--- src/rtl/uart_pkg.sv ---
// rtl/uart_pkg.sv - shared types and constants for the UART transmit queue
package uart_pkg;

  // Issue FSM states
  typedef enum logic [1:0] {
    Q_IDLE      = 2'd0,
    Q_WAIT_BUSY = 2'd1,
    Q_WAIT_DONE = 2'd2
  } q_state_t;

  // Cycles to wait for the transmitter to acknowledge a start pulse
  localparam int WAIT_BUSY_LIMIT = 2;

endpackage

--- src/rtl/sync_fifo.sv ---
// rtl/sync_fifo.sv - single-clock FIFO with registered count/full/empty
module sync_fifo #(
  parameter int DEPTH = 16,
  parameter int WIDTH = 8,
  localparam int PTR_W = $clog2(DEPTH)
) (
  input  logic             clk,
  input  logic             rst_n,
  input  logic             push,
  input  logic             pop,
  input  logic             flush,
  input  logic [WIDTH-1:0] wr_data,
  output logic [WIDTH-1:0] head,
  output logic             full,
  output logic             empty,
  output logic [PTR_W:0]   count
);

  localparam logic [PTR_W:0] ONE      = (PTR_W+1)'(1);
  localparam logic [PTR_W:0] FULL_CNT = (PTR_W+1)'(DEPTH);

  logic [WIDTH-1:0] mem [DEPTH];
  logic [PTR_W-1:0] wr_ptr;
  logic [PTR_W-1:0] rd_ptr;
  logic [PTR_W:0]   count_nxt;
  logic             do_push;
  logic             do_pop;

  // A pop frees a slot in the same cycle, so a full FIFO may still accept a push
  assign do_pop  = pop && !empty && !flush;
  assign do_push = push && !flush && (!full || do_pop);
  assign head    = mem[rd_ptr];

  // Next occupancy, shared by count and the full/empty flags
  always_comb begin
    count_nxt = count;
    if (flush)
      count_nxt = '0;
    else if (do_push && !do_pop)
      count_nxt = count + ONE;
    else if (!do_push && do_pop)
      count_nxt = count - ONE;
  end

  // Storage array, no reset so it maps onto distributed RAM
  always_ff @(posedge clk) begin
    if (do_push)
      mem[wr_ptr] <= wr_data;
  end

  // Pointers wrap naturally at DEPTH; flags are registered from count_nxt
  always_ff @(posedge clk or negedge rst_n) begin
    if (!rst_n) begin
      wr_ptr <= '0;
      rd_ptr <= '0;
      count  <= '0;
      full   <= 1'b0;
      empty  <= 1'b1;
    end else begin
      if (flush) begin
        wr_ptr <= '0;
        rd_ptr <= '0;
      end else begin
        if (do_push)
          wr_ptr <= wr_ptr + 1'b1;
        if (do_pop)
          rd_ptr <= rd_ptr + 1'b1;
      end
      count <= count_nxt;
      full  <= (count_nxt == FULL_CNT);
      empty <= (count_nxt == '0);
    end
  end

endmodule

--- src/rtl/uart_tx_queue.sv ---
// rtl/uart_tx_queue.sv - byte queue and issue FSM feeding the UART transmitter
module uart_tx_queue
  import uart_pkg::*;
#(
  parameter int DEPTH = 16,
  localparam int PTR_W = $clog2(DEPTH)
) (
  input  logic           clk,
  input  logic           rst_n,
  input  logic           wr_en,
  input  logic [7:0]     wr_data,
  input  logic           flush,
  output logic           full,
  output logic           empty,
  output logic [PTR_W:0] count,
  output logic           overflow,
  input  logic           ovf_clr,
  output logic [7:0]     tx_data,
  output logic           tx_valid,
  input  logic           tx_busy
);

  localparam logic [1:0] WAIT_LAST = 2'(WAIT_BUSY_LIMIT - 1);

  q_state_t   state;
  logic [1:0] wait_cnt;
  logic [7:0] head;
  logic       pop;
  logic       ovf_set;

  // Only IDLE issues, and never while a flush is discarding the queue
  assign pop     = (state == Q_IDLE) && !empty && !tx_busy && !flush;
  assign ovf_set = wr_en && full && !pop && !flush;

  sync_fifo #(
    .DEPTH (DEPTH),
    .WIDTH (8)
  ) u_fifo (
    .clk     (clk),
    .rst_n   (rst_n),
    .push    (wr_en),
    .pop     (pop),
    .flush   (flush),
    .wr_data (wr_data),
    .head    (head),
    .full    (full),
    .empty   (empty),
    .count   (count)
  );

  // Sticky overflow; a new drop wins over a simultaneous clear
  always_ff @(posedge clk or negedge rst_n) begin
    if (!rst_n)
      overflow <= 1'b0;
    else if (ovf_set)
      overflow <= 1'b1;
    else if (ovf_clr)
      overflow <= 1'b0;
  end

  // Issue FSM: one start pulse per byte, then track the transmitter busy window
  always_ff @(posedge clk or negedge rst_n) begin
    if (!rst_n) begin
      state    <= Q_IDLE;
      tx_valid <= 1'b0;
      tx_data  <= 8'h00;
      wait_cnt <= '0;
    end else begin
      tx_valid <= 1'b0;
      case (state)
        Q_IDLE: begin
          if (pop) begin
            tx_data  <= head;
            tx_valid <= 1'b1;
            wait_cnt <= '0;
            state    <= Q_WAIT_BUSY;
          end
        end
        Q_WAIT_BUSY: begin
          if (tx_busy)
            state <= Q_WAIT_DONE;
          else if (wait_cnt == WAIT_LAST)
            state <= Q_IDLE;
          else
            wait_cnt <= wait_cnt + 1'b1;
        end
        Q_WAIT_DONE: begin
          if (!tx_busy)
            state <= Q_IDLE;
        end
        default: state <= Q_IDLE;
      endcase
    end
  end

endmodule

--- config.mk ---
export PLATFORM = ihp-sg13g2
export DESIGN_NAME = uart_tx_queue
export DESIGN_NICKNAME = d
export VERILOG_FILES = /design/src/rtl/uart_pkg.sv /design/src/rtl/sync_fifo.sv /design/src/rtl/uart_tx_queue.sv
export SDC_FILE = /design/constraint.sdc
export NUM_CORES = 1
export LEC_CHECK = 0
export BUFFER_PORTS_ARGS = -buffer_cell sg13g2_buf_4
export CORE_MARGIN = 20
export CORE_UTILIZATION = 60
export CTS_CLUSTER_SIZE = 6
export DETAILED_ROUTE_END_ITERATION = 7
export GPL_ROUTABILITY_DRIVEN = 1
export HOLD_SLACK_MARGIN = 0.15
export PLACE_DENSITY = 0.82
export SLEW_MARGIN = 30
export SYNTH_ARGS = -nofsm -noshare
export SYNTH_HDL_FRONTEND = slang
export SYNTH_SLANG_ARGS = --single-unit
--- constraint.sdc ---
create_clock -name clk -period 1.65 [get_ports clk]
set_input_delay 0 -clock clk [delete_from_list [all_inputs] [get_ports clk]]
set_output_delay 0 -clock clk [all_outputs]
set_load 0.005 [all_outputs]
==> results of run 1 <==
[cell type report]
cell class	instances	area share (%)
inverters	11	0.437
clock inverters	3	0.0984
multi-input cells	313	31.3
flip-flops and latches	157	46.3
tie cells	128	5.60
clock buffers	49	9.06
repair buffers	108	7.14
[what timing repair did]
action	4_1_cts	5_1_grt
hold buffers	15	0
setup buffers	0	1
hold endpoints to repair	131	0
setup endpoints to repair	0	28
[worst max-delay path: stages (launching register included)]
cell	delay, ns
dfrbpq_1	0.20
nor2_1	0.12
nand3_1	0.12
buf_4	0.13
buf_1	0.10
a21oi_2	0.14
nand2_1	0.14
buf_2	0.18
mux2_1	0.17
[stage by stage]
stage | utilization (%) | hold WS, ns | worst slack, ns | cells
2_1_floorplan | - | 0.0809 | 0.487 | 662
3_3_place_gp | 67.1 | 0.157 | 0.209 | 701
3_5_place_dp | 67.1 | 0.162 | 0.140 | 701
4_1_cts | 75.1 | 0.171 | 0.0983 | 768
5_1_grt | 75.2 | 0.168 | 0.105 | 769
6_report | 75.2 | 0.190 | 0.218 | 769
[cell families (layout without fill, tap and decap cells)]
logic type | Yosys count | after routing | share of synthesized area (%)
other | 1 | 128 | 0.0536
muxes | 185 | 185 | 29.5
and+or+nand+nor | 106 | 106 | 6.86
AOI/OAI and AO/OA | 13 | 13 | 1.04
DFF | 157 | 157 | 56.8
xor gates and xnor gates | 9 | 9 | 0.964
buffers and inverters | 64 | 171 | 4.82
[power groups by stage]
stage          sequential, mW  clock, mW  combinational (mW)
2_1_floorplan            5.82          0               0.718
4_1_cts                  5.87       4.17                1.02
6_report                 5.87       4.16                1.03
3_5_place_dp             5.90          0               0.992
3_3_place_gp             5.88          0               0.951
5_1_grt                  5.89       4.36                1.11
[cell usage after synthesis (all sizes together)]
cell type and count:
xnor2 3, nor4 2, a22oi 2, nand2 26, o21ai 5, nor2 21, and2 5, or3 1
a221oi 1, inv 11, dfrbpq 157, buf 53, nand3 23, mux4 32, mux2 153, or2 1
tiehi 1, nand2b 11, or4 2, nor3 3, nor2b 6, and3 1, a21oi 4, xor2 6
nand3b 1, nand4 3, a21o 1
[flip-flops by register name, indices dropped and copies added (netlist names)]
| register | count |
|---|---|
| u_fifo.full | 1 |
| tx_valid | 1 |
| u_fifo.wr_ptr | 4 |
| tx_data | 8 |
| u_fifo.mem | 128 |
| wait_cnt | 2 |
| u_fifo.empty | 1 |
| u_fifo.rd_ptr | 4 |
| u_fifo.count | 5 |
| overflow | 1 |
| state | 2 |
[worst min-delay path by stage]
stage | from | slack [ns] | end | cells after the start
6_report | tx_busy | 0.19 | state[1]$_DFFE_PN0P_ | 3
5_1_grt | tx_busy | 0.17 | state[1]$_DFFE_PN0P_ | 3
4_1_cts | tx_busy | 0.17 | state[1]$_DFFE_PN0P_ | 3
3_5_place_dp | ovf_clr | 0.16 | overflow$_DFFE_PN0P_ | 2
3_3_place_gp | ovf_clr | 0.16 | overflow$_DFFE_PN0P_ | 2
2_1_floorplan | ovf_clr | 0.08 | overflow$_DFFE_PN0P_ | 1
[layer usage]
metal | track usage (%) | up-vias | part of all wire (%)
Metal1 | - | 2403 | -
Metal2 | 23.7 | 2218 | 56
Metal3 | 13.2 | 105 | 41
Metal4 | 0.0247 | 0 | 3.0
Metal5 | 0 | - | 0
==> key figures, run 1 <==
Detailed routing
  – Routed Antenna Nets: 0
  – Via-to-Cell Ratio: 6.15
  – Wl on Metal2: 13000 um
  – WL Metal4: 706 um
  – Metal3 WL: 9590 um
  – Drt drc: 0
  – DRT Wirelength: 23300 um
  – DR vias: 4726
  – DR iter-0 viols: 292
  – Drt pass-1 iters: 4
  – Post-DR wirelength/cell: 30.2 um

Finish
  – Most common cell after layout, fill and taps aside: dfrbpq_1
  – Sequential cell area: 7690 um^2
  – Final instance area: 16600 um^2
  – Most frequent cells in the layout: dfrbpq_1 (157), mux2_1 (152), tiehi (128), buf_1 (46)
  – NumNets Final: 782
  – Antenna cells: 0
  – Area grow syn2layout: 22.5%
  – Share of cells above drive strength 1: 13.7%
  – FILL cells: 815
  – Multi-input gate area: 5200 um^2

Critical path
  – CP Capture Type: register
  – CP max FO: 7
  – CP endpoint: u_fifo.mem[7][4]$_DFFE_PP_
  – Launching point of the worst reg2reg path: state[1]$_DFFE_PN0P_
  – Worst EP arrival: 1.68 ns
  – R2R setup slack: 0.22 ns
  – Crit. Startpoint: state[1]$_DFFE_PN0P_
  – Worst setup SP type: register
  – Crit Path Class: register to register
  – CP required: 1.89 ns
  – Worst r2r dst: u_fifo.mem[7][4]$_DFFE_PP_
  – Worst r2r path cells: 8

Timing
  – Setup TNS: 0 ns
  – RSZ-0062 raised after global routing: no
  – Period Utilization, post-route: 86.8%
  – Fmax: 698 MHz
  – Clock Skews: 0.0127 ns
  – Worst-Margin Slew: 0.336 ns
  – Final min period: 1.43 ns
  – Rel. slew slack: 86.6%
  – Max-fanout violation count: 1
  – Final Max Slew Viols: 0
  – Finish-stage setup viols: 0
  – Hold Vio Cnt, Final: 0

GRT
  – Vias in the first global route: 5096
  – GRT overflow: 0
  – Total GRT Usage: 8.92%
  – Pin count of the biggest net entering global routing: 17
  – Initial antenna violation count: 0
  – Global-route wire length before repair: 36700 um

Power and ir drop
  – Sw Pwr: 1.86 mW
  – Internal power: 9.19 mW
  – VDD IR max: 4.61 mV
  – Logic pwr share: 9.3%
  – Sw frac: 16.8%
  – Power consumption: 11.1 mW
  – PD cells: 666 nW/um^2
  – Clock power frac: 37.6%
  – Seq pwr share: 53.1%
  – P_leak: 481 nW

Die
  – Starting Density: 61.4%
  – Core area: 22100 um^2
  – Total die area: 36200 um^2
  – Die Height: 190 um
  – Num rows: 39
  – I/O pin cnt: 31
  – Well Taps: 0
  – Die X: 190 um

Place
  – Port bufs: 30
  – Dpl hpwl: 16200 um
  – Gpl congestion: 0.476
  – DP Area: 14800 um^2

Clock network
  – Clock buffer depth: 3
  – CTS tree: done
  – Clock Latency Late Sink: 0.38 ns
  – Clock sink total: 157
  – # resized after CTS: 0
  – Clk root buf: buf_8
  – CTS Buf Count: 49
  – Clock-pin slew on the worst setup and hold paths: 0.03 ns
  – H-tree Lvls: 5

Synthesis
  – Synth top area cells: dfrbpq_1 (57%), mux2_1 (20%), mux4_1 (9.0%)
  – Synth cell types: 36
  – Post-synth top area share: 56.8%
  – Synth warn: 1
  – Sequential share of the synthesized area: 56.8%
  – Gate Count Post-Synth: 535
  – Cell accounting for the most synthesized area: dfrbpq_1
  – #FFs+latches synth: 157
  – Mapped Area: 13500 um^2
  – Syn_area_per_cell: 25.3 um^2

Run status
  – Status: finished with violations
  – Failing checks: max-fanout violations

Run
  – Max Cap Viol: 0

Worst hold path
  – HP Class: primary input to register
Note: power is estimated with default switching activity, not from simulation.
==> run 2: changes to the inputs <==
Settings changed: BUFFER_PORTS_ARGS -buffer_cell sg13g2_buf_4 to unset, DONT_BUFFER_PORTS set to 1, PLACE_DENSITY 0.82 to 0.81, SLEW_MARGIN 30 to 20.
==> run 2 against run 1 <==
Compared with the run above:
- the flow still finishes with violations (max-fanout violations)
- core utilization shrank 1.5 points
- flip-flop and latch count stayed put
- die area stayed put
- register-to-register slack is essentially flat
- maximum frequency fell by 5.1%
- non-clock buffer count is 29 lower
- first-iteration DRC count decreased by 12%
- total power decreased by 1.3%
- count of clock-buffer cells in the layout unchanged
- setup slack worse by 0.077 ns
- combinational power is 15% lower
- via count decreased by 4.1%
- largest power group unchanged
==> key figures, run 2 (synthesis gave the netlist of run 1 again) <==
Run status
  – Status: finished with violations
  – Failing checks: max-fanout violations

GRT
  – GRT overflow: 0 (unchanged)
  – Pin count of the biggest net entering global routing: 30 (+13)
  – Vias in the first global route: 4736 (-7.1%)
  – Initial antenna violation count: 0 (unchanged)
  – Global-route wire length before repair: 33600 um (-8.4%)
  – Total GRT Usage: 8.25% (-0.67 points)

Critical path
  – Max incr delay on CP: 0.37 ns (+0.17 ns)
  – Worst-path cell chain: dlygate4sd3_1, buf_2, buf_2, nor2_2, nand3_1, buf_2, inv_8, buf_1, buf_2, nand4_1, xor2_1, nor2_1
  – CP required: 1.90 ns (about the same)
  – Worst EP arrival: 1.76 ns (+0.08 ns)
  – Worst path most repeated cell: buf_2
  – Worst setup SP type: primary input
  – CP max-delay cell: dlygate4sd3_1
  – CP max FO: 8 (+1)
  – Crit Path Class: primary input to register
  – CP Capture Type: register

Timing
  – Final Max Slew Viols: 0 (unchanged)
  – Worst hold margin: 0.206 ns (+0.0154 ns)
  – Rel. slew slack: 86.0% (-0.60 points)
  – RSZ-0062 raised after global routing: no
  – Worst-Margin Slew: 0.351 ns (+0.0149 ns)
  – Clock Skews: 0.00587 ns (-0.00683 ns)
  – Final min period: 1.51 ns (+0.0772 ns)
  – Max-fanout violation count: 1 (unchanged)
  – Setup TNS: 0 ns (unchanged)
  – Finish-stage setup viols: 0 (unchanged)
  – Period Utilization, post-route: 91.5% (+4.7 points)
  – Fmax: 663 MHz (-5.1%)
  – Worst setup margin: 0.141 ns (-0.0772 ns)
  – Hold Vio Cnt, Final: 0 (unchanged)

Finish
  – Regs by FF count: u_fifo.mem x128, tx_data x8, u_fifo.count x5
  – Fin cells: 740 (-3.8%)
  – Final instance area: 16300 um^2 (-1.9%)
  – Area grow syn2layout: 20.1%
  – Most frequent cells in the layout: dfrbpq_1 (157), mux2_1 (152), tiehi (128), buf_1 (40), buf_8 (38)
  – Share of cells above drive strength 1: 10.8% (-2.8 points)
  – Most flops, register: u_fifo.mem
  – Most common cell after layout, fill and taps aside: dfrbpq_1
  – Largest register FFs: 128 (unchanged)
  – NumNets Final: 753 (-3.7%)
  – Antenna cells: 0 (unchanged)
  – FILL cells: 817 (+0.25%)
  – Post-layout util: 73.7% (-1.5 points)

Die
  – Core area: 22100 um^2 (unchanged)
  – Die X: 190 um (unchanged)
  – Die Height: 190 um (unchanged)
  – Num rows: 39 (unchanged)
  – Well Taps: 0 (unchanged)
  – I/O pin cnt: 31 (unchanged)
  – Starting Density: 61.4% (unchanged)
  – Total die area: 36200 um^2 (unchanged)

Power and ir drop
  – Internal power: 9.09 mW (-1.1%)
  – P_leak: 500 nW (+4.1%)
  – PD cells: 670 nW/um^2 (+0.62%)
  – Sw Pwr: 1.81 mW (-2.5%)
  – Sw frac: 16.6% (-0.20 points)
  – Power consumption: 10.9 mW (-1.3%)
  – VDD IR max: 7.57 mV (+64%)
  – Seq pwr share: 53.9% (+0.8 points)
  – Clock power frac: 38.1% (+0.5 points)
  – Logic pwr share: 8.0% (-1.3 points)

Detailed routing
  – Routed Antenna Nets: 0 (unchanged)
  – DRT Wirelength: 22400 um (-3.8%)
  – Drt drc: 0 (unchanged)
  – Via-to-Cell Ratio: 6.13 (-0.32%)
  – Drt pass-1 iters: 4 (unchanged)
  – Post-DR wirelength/cell: 30.2 um (about the same)
  – DR vias: 4533 (-4.1%)
  – DR iter-0 viols: 258 (-12%)

Clock network
  – CTS tree: done
  – CTS Buf Count: 49 (unchanged)
  – Clock buffer depth: 3 (unchanged)
  – Postcts setup bufs: 0 (unchanged)
  – H-tree Lvls: 5 (unchanged)
  – Clock sink total: 157 (unchanged)
  – Clk root buf: buf_8
  – Clock Latency Late Sink: 0.37 ns (about the same)
  – Clock-pin slew on the worst setup and hold paths: 0.02 ns (about the same)

Place
  – Port bufs: 0 (-100%)
  – DP Worst Slack: 0.156 ns (+0.0154 ns)
  – DP Area: 14300 um^2 (-3.5%)
  – Cells after DPL: 647 (-7.7%)
  – Gpl congestion: 0.484 (+1.6%)
  – Dpl hpwl: 15100 um (-6.8%)

Run
  – Max Cap Viol: 0 (unchanged)

Worst hold path
  – HP Class: primary input to register
[run 2: cell types whose count changed in the layout (fill, tap and decap cells not counted)]
cell and change:
buf_4 -29, buf_8 +5, dlygate4sd3_1 +2, buf_2 -1
buf_1 -6
[run 2: power groups by stage]
stage / clock network (mW) / registers, mW / logic, mW
2_1_floorplan: 0 / 5.82 / 0.718
3_3_place_gp: 0 / 5.91 / 0.756
3_5_place_dp: 0 / 5.92 / 0.787
4_1_cts: 4.17 / 5.88 / 0.857
5_1_grt: 4.34 / 5.91 / 0.946
6_report: 4.15 / 5.87 / 0.877
[run 2: timing repair]
action                                 CTS  global route
resized for setup                        0             4
endpoints found under the hold margin  178             2
hold buffers                            16             1
setup endpoints to repair                0           124
[run 2: final timing paths]
check                                        startpoint                           end  slack (ns)  cells after the start
worst max-delay path                              flush  u_fifo.rd_ptr[3]$_DFFE_PN0P_        0.14                     12
worst min-delay path                         wr_data[6]    u_fifo.mem[9][6]$_DFFE_PP_        0.21                      2
worst max register to register     state[1]$_DFFE_PN0P_  u_fifo.rd_ptr[3]$_DFFE_PN0P_        0.21                      9
worst min register to register  wait_cnt[1]$_DFFE_PN0P_       wait_cnt[1]$_DFFE_PN0P_        0.28                      1
max in group asynchronous                         rst_n        tx_data[4]$_DFFE_PN0P_        1.03                      3
min in group asynchronous                         rst_n         u_fifo.full$_DFF_PN0_        0.31                      2
[run 2: per-layer routing]
layer	routed length [um]	track usage, %	vias up
Metal5	0	0	-
Metal1	-	-	2354
Metal2	12100	21.0	2061
Metal3	9550	12.7	118
Metal4	708	0.247	0
[run 2: cell type report]
cell class              instances  area, um^2  area share [%]
flip-flops and latches        157        7690            47.3
repair buffers                 79         862            5.30
multi-input cells             313        5200            31.9
clock inverters                 3        16.3           0.100
tie cells                     128         929            5.71
clock buffers                  49        1500            9.24
inverters                      11        72.6           0.446
[run 2: worst max-delay path, delay by kind of cell]
| family | cells | cell delay (ns) |
|---|---|---|
| xor+xnor | 1 | 0.13 |
| buf+inv | 7 | 1.18 |
| simple gates | 4 | 0.45 |
==> run 3: changes to the inputs <==
Settings changed: ABC_AREA set to 1.
==> run 3 against run 2 <==
Compared with the run above:
- register-to-register slack worse by 0.09 ns
- core utilization up 2.8 points
- worst hold slack worse by 0.021 ns
- highest routed layer is now Metal5
- wire length up 20%
- the flow still finishes with violations (max-fanout violations)
- combinational power up 19%
- maximum frequency down 1.6%
==> key figures, run 3 <==
Run status
  – Status: finished with violations
  – Failing checks: max-fanout violations

Timing
  – Fmax: 652 MHz (-1.6%)
  – Hold Vio Cnt, Final: 0 (unchanged)
  – Final min period: 1.53 ns (+0.0239 ns)
  – Period Utilization, post-route: 92.9% (+1.4 points)
  – Clock Skews: 0.00823 ns (+0.00235 ns)
  – Finish-stage setup viols: 0 (unchanged)
  – Worst-Margin Slew: 0.378 ns (+0.0274 ns)
  – Final Max Slew Viols: 0 (unchanged)
  – Rel. slew slack: 84.9% (-1.1 points)
  – Max-fanout violation count: 1 (unchanged)
  – Worst hold margin: 0.185 ns (-0.0209 ns)

GRT
  – Pin count of the biggest net entering global routing: 30 (unchanged)
  – Total GRT Usage: 10.2% (+1.9 points)
  – Vias in the first global route: 6285 (+33%)
  – Global-route wire length before repair: 42100 um (+25%)
  – GRT overflow: 0 (unchanged)
  – Initial antenna violation count: 0 (unchanged)

Finish
  – Most flops, register: u_fifo.mem
  – Final instance area: 16400 um^2 (+0.81%)
  – Share of cells above drive strength 1: 8.07% (-2.7 points)
  – Largest register FFs: 128 (unchanged)
  – Area grow syn2layout: 21.9%
  – Antenna cells: 0 (unchanged)
  – Regs by FF count: u_fifo.mem x128, tx_data x8, u_fifo.count x5
  – Post-layout util: 76.5% (+2.8 points)
  – Most common cell after layout, fill and taps aside: nand2_1
  – NumNets Final: 1079 (+43%)
  – Most frequent cells in the layout: nand2_1 (185), dfrbpq_1 (157), o21ai_1 (143), tiehi (128), nand3_1 (84)

Critical path
  – Launching point of the worst reg2reg path: state[1]$_DFFE_PN0P_
  – Crit Path Class: register to register
  – CP Capture Type: register
  – Worst r2r dst: u_fifo.mem[6][2]$_DFFE_PP_
  – Worst EP arrival: 1.77 ns (about the same)
  – Worst setup SP type: register
  – CP max FO: 8 (unchanged)
  – Worst r2r path cells: 10 (+1)
  – R2R setup slack: 0.12 ns (-0.09 ns)
  – CP required: 1.89 ns (about the same)

Die
  – Well Taps: 0 (unchanged)
  – Die X: 190 um (-0.27%)
  – I/O pin cnt: 31 (unchanged)
  – Core area: 21400 um^2 (-2.9%)
  – Num rows: 38 (-2.6%)
  – Total die area: 36000 um^2 (-0.54%)
  – Die Height: 190 um (-0.27%)
  – Starting Density: 62.8% (+1.4 points)

Synthesis
  – Count leader, synth: nand2_1
  – Mapped Area: 13500 um^2 (-0.68%)
  – Gate Count Post-Synth: 828 (+55%)
  – XOR/XNOR Fraction of Synth Area: 0% (-0.96 points)
  – Synth warn: 1 (unchanged)
  – Cell accounting for the most synthesized area: dfrbpq_1
  – Sequential share of the synthesized area: 57.2% (+0.39 points)
  – Post-synthesis mux area share: 0% (-29 points)
  – Simple-Gate Fraction of Synth Area: 23.9% (+17 points)
  – Syn_area_per_cell: 16.3 um^2 (-36%)
  – Top FF cell, synth: dfrbpq_1
  – Largest family of logic cells by synthesized area: simple AND/OR/NAND/NOR gates
  – Synth top area cells: dfrbpq_1 (57%), nand2_1 (10%), o21ai_1 (9.6%)
  – Synth cell types: 24 (-33%)
  – Compound-gate portion of the synthesized area: 13.4% (+12 points)
  – Post-synth top area share: 57.2% (+0.39 points)
  – #FFs+latches synth: 157 (unchanged)
  – Post-synth top cells: nand2_1 (185), dfrbpq_1 (157), o21ai_1 (143), nand3_1 (84), nand2b_1 (55)

Detailed routing
  – Drt drc: 0 (unchanged)
  – Via-to-Cell Ratio: 5.97 (-2.5%)
  – Metal3 WL: 11700 um (+23%)
  – DRT Wirelength: 26800 um (+20%)
  – WL Metal4: 1370 um (+94%)
  – DR vias: 6365 (+40%)
  – Routed Antenna Nets: 0 (unchanged)
  – Drt pass-1 iters: 5 (+1)
  – Post-DR wirelength/cell: 25.1 um (-17%)
  – Wl on Metal2: 13600 um (+13%)
  – Highest Signal Layer: Metal5
  – DR iter-0 viols: 428 (+66%)

Power and ir drop
  – PD cells: 692 nW/um^2 (+3.2%)
  – Power consumption: 11.3 mW (+4.1%)
  – VDD IR max: 9.66 mV (+28%)
  – P_leak: 424 nW (-15%)

Clock network
  – Clk root buf: buf_8
  – CTS tree: done
  – H-tree Lvls: 5 (unchanged)
  – CTS Buf Count: 49 (unchanged)
  – Clock sink total: 157 (unchanged)
  – Clock-pin slew on the worst setup and hold paths: 0.03 ns (about the same)
  – Clock buffer depth: 3 (unchanged)
  – # resized after CTS: 0 (unchanged)
  – Clock Latency Late Sink: 0.37 ns (about the same)

Run
  – Max Cap Viol: 0 (unchanged)

Place
  – DP Area: 14500 um^2 (+1.7%)
  – Port bufs: 0 (unchanged)
  – Gpl congestion: 0.494 (+2.0%)
  – Dpl hpwl: 19200 um (+27%)

Worst hold path
  – Hold_sp: tx_busy
  – Worst Hold End: state[1]$_DFFE_PN0P_
  – Worst Hold Path Cells: 3 (+1)
  – HP Class: primary input to register
[run 3: timing repair]
item / 4_1_cts / 5_1_grt
endpoints found under the hold margin: 176 / 0
hold buffers: 15 / 0
setup buffers: 0 / 3
endpoints found under the setup margin: 0 / 49
[run 3: area by class of cell]
| class | count | area, um^2 |
|---|---|---|
| multi-input cells | 579 | 5020 |
| clock inverters | 3 | 16.3 |
| clock buffers | 49 | 1500 |
| fillers | 908 | 5040 |
| inverters | 40 | 230 |
| repair buffers | 110 | 1020 |
| flip-flops and latches | 157 | 7690 |
| tie cells | 128 | 929 |
[run 3: worst max path at each step]
stage	startpoint	end	slack, ns
2_1_floorplan	state[1]$_DFFE_PN0P_	u_fifo.mem[15][0]$_DFFE_PP_	0.45
3_3_place_gp	state[1]$_DFFE_PN0P_	u_fifo.mem[8][3]$_DFFE_PP_	0.21
3_5_place_dp	state[1]$_DFFE_PN0P_	u_fifo.mem[8][3]$_DFFE_PP_	0.14
4_1_cts	state[1]$_DFFE_PN0P_	u_fifo.rd_ptr[0]$_DFFE_PN0P_	0.05
5_1_grt	state[1]$_DFFE_PN0P_	u_fifo.mem[6][2]$_DFFE_PP_	-0.04
6_report	state[1]$_DFFE_PN0P_	u_fifo.mem[6][2]$_DFFE_PP_	0.12
[run 3: report_power, final]
group / internal, mW / switching [mW]
sequential: 5.94 / 0.224
clock: 2.88 / 1.27
combinational: 0.423 / 0.614
[run 3: per-layer routing]
layer   vias to the layer above  GRT usage [%]
Metal3                      224           15.9
Metal1                     3244              -
Metal2                     2885           25.6
Metal5                        -              0
Metal4                       12          0.297
[run 3: through the flow]
stage	cells	worst slack, ns	TNS [ns]
2_1_floorplan	955	0.453	0
3_3_place_gp	991	0.207	0
3_5_place_dp	991	0.137	0
4_1_cts	1058	0.0453	0
5_1_grt	1066	-0.0391	-0.432
6_report	1066	0.117	0
[run 3: kinds of logic (layout without fill, tap and decap cells)]
| kind of cell | count (synthesis) | count (layout) |
|---|---|---|
| and+or+nand+nor | 386 | 386 |
| DFF | 157 | 157 |
| buffers and inverters | 91 | 202 |
| AOI/OAI and AO/OA | 193 | 193 |
| other | 1 | 128 |
[run 3: critical path, stage by stage (launching register included)]
cell and delay, ns:
dfrbpq_1 0.19, nor2_1 0.09, nand3_1 0.14, buf_4 0.13
inv_8 0.03, o21ai_1 0.05, buf_2 0.14, nor3_2 0.17
nand2_2 0.20, buf_1 0.17, o21ai_1 0.10
